`src/rtl/csi_raw_unpack.sv`:
```
// -----------------------------------------------------------------------------
// csi_raw_unpack
//
// Converts CSI-2 RAW payload bytes from the lane aligner into beats of four
// pixels for the ISP. The RAW format (RAW8/10/12/14) is chosen per line. The
// block latches it while idle, so a mode change in the middle of a line only
// takes effect on the next line.
//
// Ports
//   clk, rst_n      : clock, asynchronous active-low reset
//   mode            : 0=RAW8 1=RAW10 2=RAW12 3=RAW14 (sampled only while idle)
//   in_vld          : all NUM_LANE bytes of in_data are valid
//   in_data         : payload bytes, lane 0 ([7:0]) is the earliest
//   in_line_end     : one-cycle pulse marking the end of a line's payload
//   err_clr         : clears err_align (a simultaneous set wins)
//   pix_vld         : pix_data holds four valid pixels
//   pix_data        : pixel 0 (earliest) in [PIX_W-1:0], right-aligned
//   pix_line_end    : one-cycle pulse after the last beat of a line
//   err_align       : sticky; line had residual bytes, or data came in FLUSH
// -----------------------------------------------------------------------------
module csi_raw_unpack #(
  parameter int NUM_LANE  = 2,
  parameter int PIX_W     = 14,
  parameter int BUF_BYTES = 16
) (
  input  logic                  clk,
  input  logic                  rst_n,
  input  logic [1:0]            mode,
  input  logic                  in_vld,
  input  logic [NUM_LANE*8-1:0] in_data,
  input  logic                  in_line_end,
  input  logic                  err_clr,
  output logic                  pix_vld,
  output logic [4*PIX_W-1:0]    pix_data,
  output logic                  pix_line_end,
  output logic                  err_align
);

  localparam int CW = $clog2(BUF_BYTES + 1);

  typedef enum logic [1:0] {S_IDLE, S_LINE, S_FLUSH, S_END} state_t;
  typedef enum logic [1:0] {RAW8, RAW10, RAW12, RAW14} raw_t;

  state_t               state_q, state_d;
  raw_t                 mode_q, mode_d;
  logic [CW-1:0]        cnt_q, cnt_d;
  logic [7:0]           buf_q [BUF_BYTES];
  logic [7:0]           buf_d [BUF_BYTES];
  logic                 pix_vld_q, pix_vld_d;
  logic [4*PIX_W-1:0]   pix_data_q, pix_data_d;
  logic                 pix_line_end_q, pix_line_end_d;
  logic                 err_q, err_d;

  logic [CW-1:0]        grp;      // bytes consumed per output beat
  logic                 fire;
  logic                 accept;
  logic                 err_set;
  logic [CW-1:0]        base;     // write position after this cycle's pop
  logic [13:0]          pix [4];

  // The four modes map to group sizes 4..7, one more byte per step.
  assign grp    = CW'(4) + CW'(mode_q);
  assign fire   = ((state_q == S_LINE) || (state_q == S_FLUSH)) && (cnt_q >= grp);
  assign accept = in_vld && ((state_q == S_IDLE) || (state_q == S_LINE));
  assign base   = cnt_q - (fire ? grp : '0);

  // ---------------------------------------------------------------------------
  // Line state machine: next state, mode latch, error set
  // ---------------------------------------------------------------------------
  always_comb begin
    // NOTE: every always_comb output gets a default first, so no path can
    // leave it unassigned and infer a latch.
    state_d        = state_q;
    mode_d         = mode_q;
    err_set        = 1'b0;
    pix_line_end_d = 1'b0;
    cnt_d          = base + (accept ? CW'(NUM_LANE) : '0);
    unique case (state_q)
      S_IDLE: begin
        mode_d = raw_t'(mode);
        if (in_vld && in_line_end)  state_d = S_FLUSH;
        else if (in_vld)            state_d = S_LINE;
        else if (in_line_end)       state_d = S_END;
      end
      S_LINE: begin
        if (in_line_end) state_d = S_FLUSH;
      end
      S_FLUSH: begin
        if (in_vld)       err_set = 1'b1;
        if (cnt_q < grp)  state_d = S_END;
      end
      S_END: begin
        pix_line_end_d = 1'b1;
        if (cnt_q != '0) err_set = 1'b1;
        cnt_d   = '0;
        state_d = S_IDLE;
      end
      default: state_d = S_IDLE;
    endcase
    err_d = err_set ? 1'b1 : (err_clr ? 1'b0 : err_q);
  end

  // ---------------------------------------------------------------------------
  // Byte accumulator: pop one group from the head when firing, then append the
  // incoming lanes right behind whatever remains.
  // ---------------------------------------------------------------------------
  always_comb begin
    for (int j = 0; j < BUF_BYTES; j++) begin
      buf_d[j] = buf_q[j];
      if (fire) begin
        buf_d[j] = '0;
        for (int s = 4; s <= 7; s++) begin
          if ((int'(grp) == s) && (j + s < BUF_BYTES))
            buf_d[j] = buf_q[(j + s < BUF_BYTES) ? j + s : 0];
        end
      end
      for (int l = 0; l < NUM_LANE; l++) begin
        if (accept && (j == int'(base) + l)) buf_d[j] = in_data[8*l +: 8];
      end
    end
  end

  // ---------------------------------------------------------------------------
  // Pixel extraction from the head of the accumulator
  // ---------------------------------------------------------------------------
  always_comb begin
    for (int i = 0; i < 4; i++) pix[i] = '0;
    unique case (mode_q)
      RAW8: begin
        for (int i = 0; i < 4; i++) pix[i] = {6'd0, buf_q[i]};
      end
      RAW10: begin
        for (int i = 0; i < 4; i++) pix[i] = {4'd0, buf_q[i], buf_q[4][2*i +: 2]};
      end
      RAW12: begin
        pix[0] = {2'd0, buf_q[0], buf_q[2][3:0]};
        pix[1] = {2'd0, buf_q[1], buf_q[2][7:4]};
        pix[2] = {2'd0, buf_q[3], buf_q[5][3:0]};
        pix[3] = {2'd0, buf_q[4], buf_q[5][7:4]};
      end
      RAW14: begin
        pix[0] = {buf_q[0], buf_q[4][5:0]};
        pix[1] = {buf_q[1], buf_q[5][3:0], buf_q[4][7:6]};
        pix[2] = {buf_q[2], buf_q[6][1:0], buf_q[5][7:4]};
        pix[3] = {buf_q[3], buf_q[6][7:2]};
      end
      default: ;
    endcase
    pix_vld_d  = fire;
    pix_data_d = pix_data_q;
    if (fire) begin
      for (int i = 0; i < 4; i++) pix_data_d[i*PIX_W +: PIX_W] = PIX_W'(pix[i]);
    end
  end

  // ---------------------------------------------------------------------------
  // State registers
  // ---------------------------------------------------------------------------
  // NOTE: sequential state uses non-blocking assignments only, so every flop
  // samples the pre-edge value regardless of block ordering.
  always_ff @(posedge clk or negedge rst_n) begin
    if (!rst_n) begin
      state_q        <= S_IDLE;
      mode_q         <= RAW8;
      cnt_q          <= '0;
      pix_vld_q      <= 1'b0;
      pix_data_q     <= '0;
      pix_line_end_q <= 1'b0;
      err_q          <= 1'b0;
      // NOTE: the byte buffer is reset as well. It is small, and a mid-line
      // reset must leave no stale payload behind.
      for (int j = 0; j < BUF_BYTES; j++) buf_q[j] <= '0;
    end else begin
      state_q        <= state_d;
      mode_q         <= mode_d;
      cnt_q          <= cnt_d;
      pix_vld_q      <= pix_vld_d;
      pix_data_q     <= pix_data_d;
      pix_line_end_q <= pix_line_end_d;
      err_q          <= err_d;
      for (int j = 0; j < BUF_BYTES; j++) buf_q[j] <= buf_d[j];
    end
  end

  assign pix_vld      = pix_vld_q;
  assign pix_data     = pix_data_q;
  assign pix_line_end = pix_line_end_q;
  assign err_align    = err_q;

endmodule
```
`config.mk`:
```
export PLATFORM = ihp-sg13g2
export DESIGN_NAME = csi_raw_unpack
export DESIGN_NICKNAME = d
export VERILOG_FILES = /design/src/rtl/csi_raw_unpack.sv
export SDC_FILE = /design/constraint.sdc
export NUM_CORES = 1
export LEC_CHECK = 0
export CAP_MARGIN = 20
export CORE_MARGIN = 35
export CORE_UTILIZATION = 45
export DETAILED_ROUTE_END_ITERATION = 10
export DONT_BUFFER_PORTS = 1
export SLEW_MARGIN = 5
export SYNTH_ARGS = -nofsm -noshare
export SYNTH_HDL_FRONTEND = slang
export SYNTH_SLANG_ARGS = --single-unit
```
`constraint.sdc`:
```
create_clock -name clk -period 2.3 [get_ports clk]
set_input_delay 0.23 -clock clk [delete_from_list [all_inputs] [get_ports clk]]
set_output_delay 0.23 -clock clk [all_outputs]
set_load 0.03 [all_outputs]
```
==> results.py <==
metrics = {
    "setup_path": {
        "critPathLaunchType": "register",
        "worstSetupEndpointType": "register",
        "critPathKind": "reg2reg",
        "worst-path-max-fanout": 8,
        "data_arrival_time_at_the_worst_slack_endpoint_ns": 2.43,
        "required_time_worst_endpoint_ns": 2.56,
        "timing.reg2reg.worst_path_depth": 10,
    },
    "pwr": {
        "combPwrFrac_pct": 38.4,
        "switching_power_w": 0.00570,
        "power.clock.fraction_pct": 17.7,
        "power_density_nw_per_um2": 681,
        "cell_internal_pwr_w": 0.0123,
        "total_power_w": 0.0180,
        "power.leakage_nw": 1900,
        "power.share.switching_pct": 31.7,
        "power.share.sequential_pct": 43.9,
        "ir_worst_vdd_uv": 13900,
    },
    "clocking": {
        "clock_sink_count": 196,
        "cts_made_buffers": 49,
        "clkSlewWorstSetupHoldPaths_ns": 0.03,
        "htree_num_levels": 5,
        "cts_root_buffer": "sg13g2_buf_8",
        "cts_tree": "done",
        "clk-insertion-delay-late_ns": 0.38,
        "clockBufferDepth": 3,
    },
    "sta": {
        "finalSetupViolCount": 0,
        "slew_violations": 0,
        "clock.fmax_mhz": 461,
        "finalCriticalPeriod_ns": 2.17,
        "clock_skew_ns": 0.0122,
        "fin_hold_ws_ns": -0.00414,
        "timing.setup.tns_ns": 0,
        "fanout_violations": 1,
        "finalHoldViolations": 1,
        "max_slew.worst_pin.slew_ns": 0.476,
        "maxSlewHeadroom_pct": 81.0,
        "final_min_period_over_clock_period_pct": 94.4,
        "unrepaired_setup_endpoints_after_global_routing": "false",
    },
    "place": {
        "dp_hpwl_microns": 41200,
        "place_congestion": 0.505,
        "place_area_sq_um": 24100,
        "io_buffer_count": 0,
    },
    "die": {
        "fp.coreArea_sq_um": 54100,
        "floorplan.rows": 61,
        "floorplan.die.width_microns": 305,
        "ios": 82,
        "start_util_pct": 45.9,
        "tapcell.inserted": 0,
        "die_h_microns": 305,
        "die_area_sq_um": 93100,
    },
    "synthesis": {
        "synth_seq_cells": 196,
        "yosysWarnings": 1,
        "postSynthAreaPerCell_sq_um": 17.4,
        "synth_largest_type_area_fraction_pct": 38.6,
        "synthesized_netlist_net_count": 1455,
        "netlist_area_sq_um": 24900,
        "synth.yosys.seq_area_share_pct": 38.6,
        "yosysTopAreaCell": "sg13g2_dfrbpq_1",
        "synth_cell_type_count": 35,
        "synthTopCellsByArea": "sg13g2_dfrbpq_1 39%, sg13g2_mux2_1 25%, sg13g2_o21ai_1 4.8%",
        "post_synth_inst_count": 1432,
    },
    "routing": {
        "route.vias.total": 11000,
        "initialDrtViolationCount": 655,
        "metal4_routed_wirelength_microns": 2220,
        "post-route-drc-count": 0,
        "wl_metal2_microns": 26600,
        "routed_wl_microns": 58200,
        "routed_via_density": 7.24,
        "wire_per_inst_microns": 38.5,
        "antenna_left": 0,
        "metal3RoutedLength_microns": 29400,
        "first_pass_iters": 5,
    },
    "finish": {
        "area_taken_by_flip_flops_and_latches_sq_um": 9600,
        "layout.cell_area.non_filler_sq_um": 26400,
        "synthToLayoutAreaGrowth_pct": 6.29,
        "fin_nets": 1534,
        "num_antenna_cells": 0,
        "multiInputGateArea_sq_um": 12700,
        "share_of_cells_above_drive_strength_1_pct": 5.62,
        "fill_cells": 3053,
        "layout_commonest_cell": "sg13g2_mux2_1",
        "mostFrequentLayoutCells": "340 x sg13g2_mux2_1, 196 x sg13g2_dfrbpq_1, 160 x sg13g2_buf_1",
    },
    "flow_run": {
        "cap_violations": 0,
    },
    "worst_hold_path": {
        "hold_path_class": "in2reg",
        "hold_path_cell_cnt": 2,
    },
    "status": {
        "outcome": "finished with violations",
        "violations": "hold timing, fanout limit",
    },
    "global_routing": {
        "via_count_of_the_first_global_routing_pass": 11100,
        "grt_remaining_overflow": 0,
        "grt_use_total_pct": 7.92,
        "grt_start_max_net_pins": 197,
        "grt_antenna_before_repair": 1,
        "grt_pass1_wl_microns": 85500,
    },
}
[routing by layer]
layer / global-route usage [%] / up-vias / part of all wire [%]
Metal3: 14.3 / 332 / 50
Metal5: 0 / - / 0.12
Metal2: 17.3 / 5244 / 46
Metal1: - / 5360 / -
Metal4: 0.355 / 14 / 3.8
[logic make-up after synthesis]
logic type | share of synthesized area, %
AO/OA/AOI/OAI | 11.8
XOR/XNOR | 0.350
buffers and inverters | 10.2
flip-flops | 38.6
multiplexers | 28.2
AND/OR/NAND/NOR | 10.8
[synthesized netlist by cell type (all sizes together)]
| cell type | count |
|---|---|
| nand3 | 37 |
| buf | 203 |
| mux4 | 22 |
| nor2b | 8 |
| xor2 | 1 |
| inv | 61 |
| mux2 | 340 |
| nor3 | 29 |
| o21ai | 132 |
| a22oi | 51 |
| a21o | 19 |
| a221oi | 26 |
| a21oi | 61 |
| and3 | 3 |
| xnor2 | 5 |
| nand2b | 20 |
| nor4 | 1 |
| nand4 | 8 |
| nand3b | 3 |
| and4 | 6 |
| dfrbpq | 196 |
| or2 | 2 |
| nor2 | 69 |
| nand2 | 90 |
| or3 | 6 |
| and2 | 33 |
[cell type report]
| cell class | count | area share, % |
|---|---|---|
| multi-input combinational | 972 | 48.1 |
| sequential | 196 | 36.3 |
| timing repair buffer | 231 | 8.50 |
| clock buffer | 49 | 5.69 |
| inverter | 61 | 1.26 |
| clock inverter | 4 | 0.0824 |
[metrics by stage]
stage / hold slack (ns) / worst slack, ns / util, % / instances
after floorplan: 0.286 / 0.594 / - / 1432
after global placement: 0.309 / 0.168 / 44.5 / 1404
after detailed placement: 0.311 / 0.129 / 44.5 / 1404
after CTS: 0.00118 / 0.0863 / 48.6 / 1498
after global routing: 0.00173 / 0.00139 / 48.8 / 1513
final: -0.00414 / 0.129 / 48.8 / 1513
[registers in the layout (all words and copies together), names as in the netlist]
signal,flops
buf_q,128
pix_data,56
cnt_q,5
mode_q,2
state_q,2
err_align,1
pix_line_end,1
pix_vld,1
[worst max-delay path, cell delays in order (launching register included)]
cell and delay, ns:
sg13g2_dfrbpq_1 0.23, sg13g2_buf_1 0.17, sg13g2_buf_1 0.19, sg13g2_buf_2 0.18, sg13g2_buf_1 0.20, sg13g2_buf_1 0.19
sg13g2_buf_1 0.19, sg13g2_buf_1 0.26, sg13g2_mux2_1 0.23, sg13g2_a22oi_1 0.12, sg13g2_o21ai_1 0.08
[timing repair]
item / 4_1_cts / 5_1_grt
setup endpoints to repair: 0 / 25
setup buffers: 0 / 8
gates resized for setup: 0 / 2
hold buffers: 41 / 3
hold endpoints to repair: 70 / 4
[power by group through the flow]
stage          clock network, W  logic [W]  registers [W]
2_1_floorplan                 0    0.00605        0.00733
3_3_place_gp                  0    0.00652        0.00797
3_5_place_dp                  0    0.00662        0.00799
4_1_cts                 0.00319    0.00673        0.00795
5_1_grt                 0.00333    0.00741        0.00808
6_report                0.00319    0.00690        0.00790
[worst paths after layout]
path	to	slack (ns)	start
max in group asynchronous	buf_q[82]	2.08	rst_n
max reg2reg	pix_data[50]	0.13	mode_q[1]
max	pix_data[50]	0.13	mode_q[1]
min in group asynchronous	buf_q[6]	0.03	rst_n
min	buf_q[27]	-0.004	in_data[3]
min reg2reg	buf_q[21]	0.32	buf_q[21]
(Power assumes the default switching activity.)
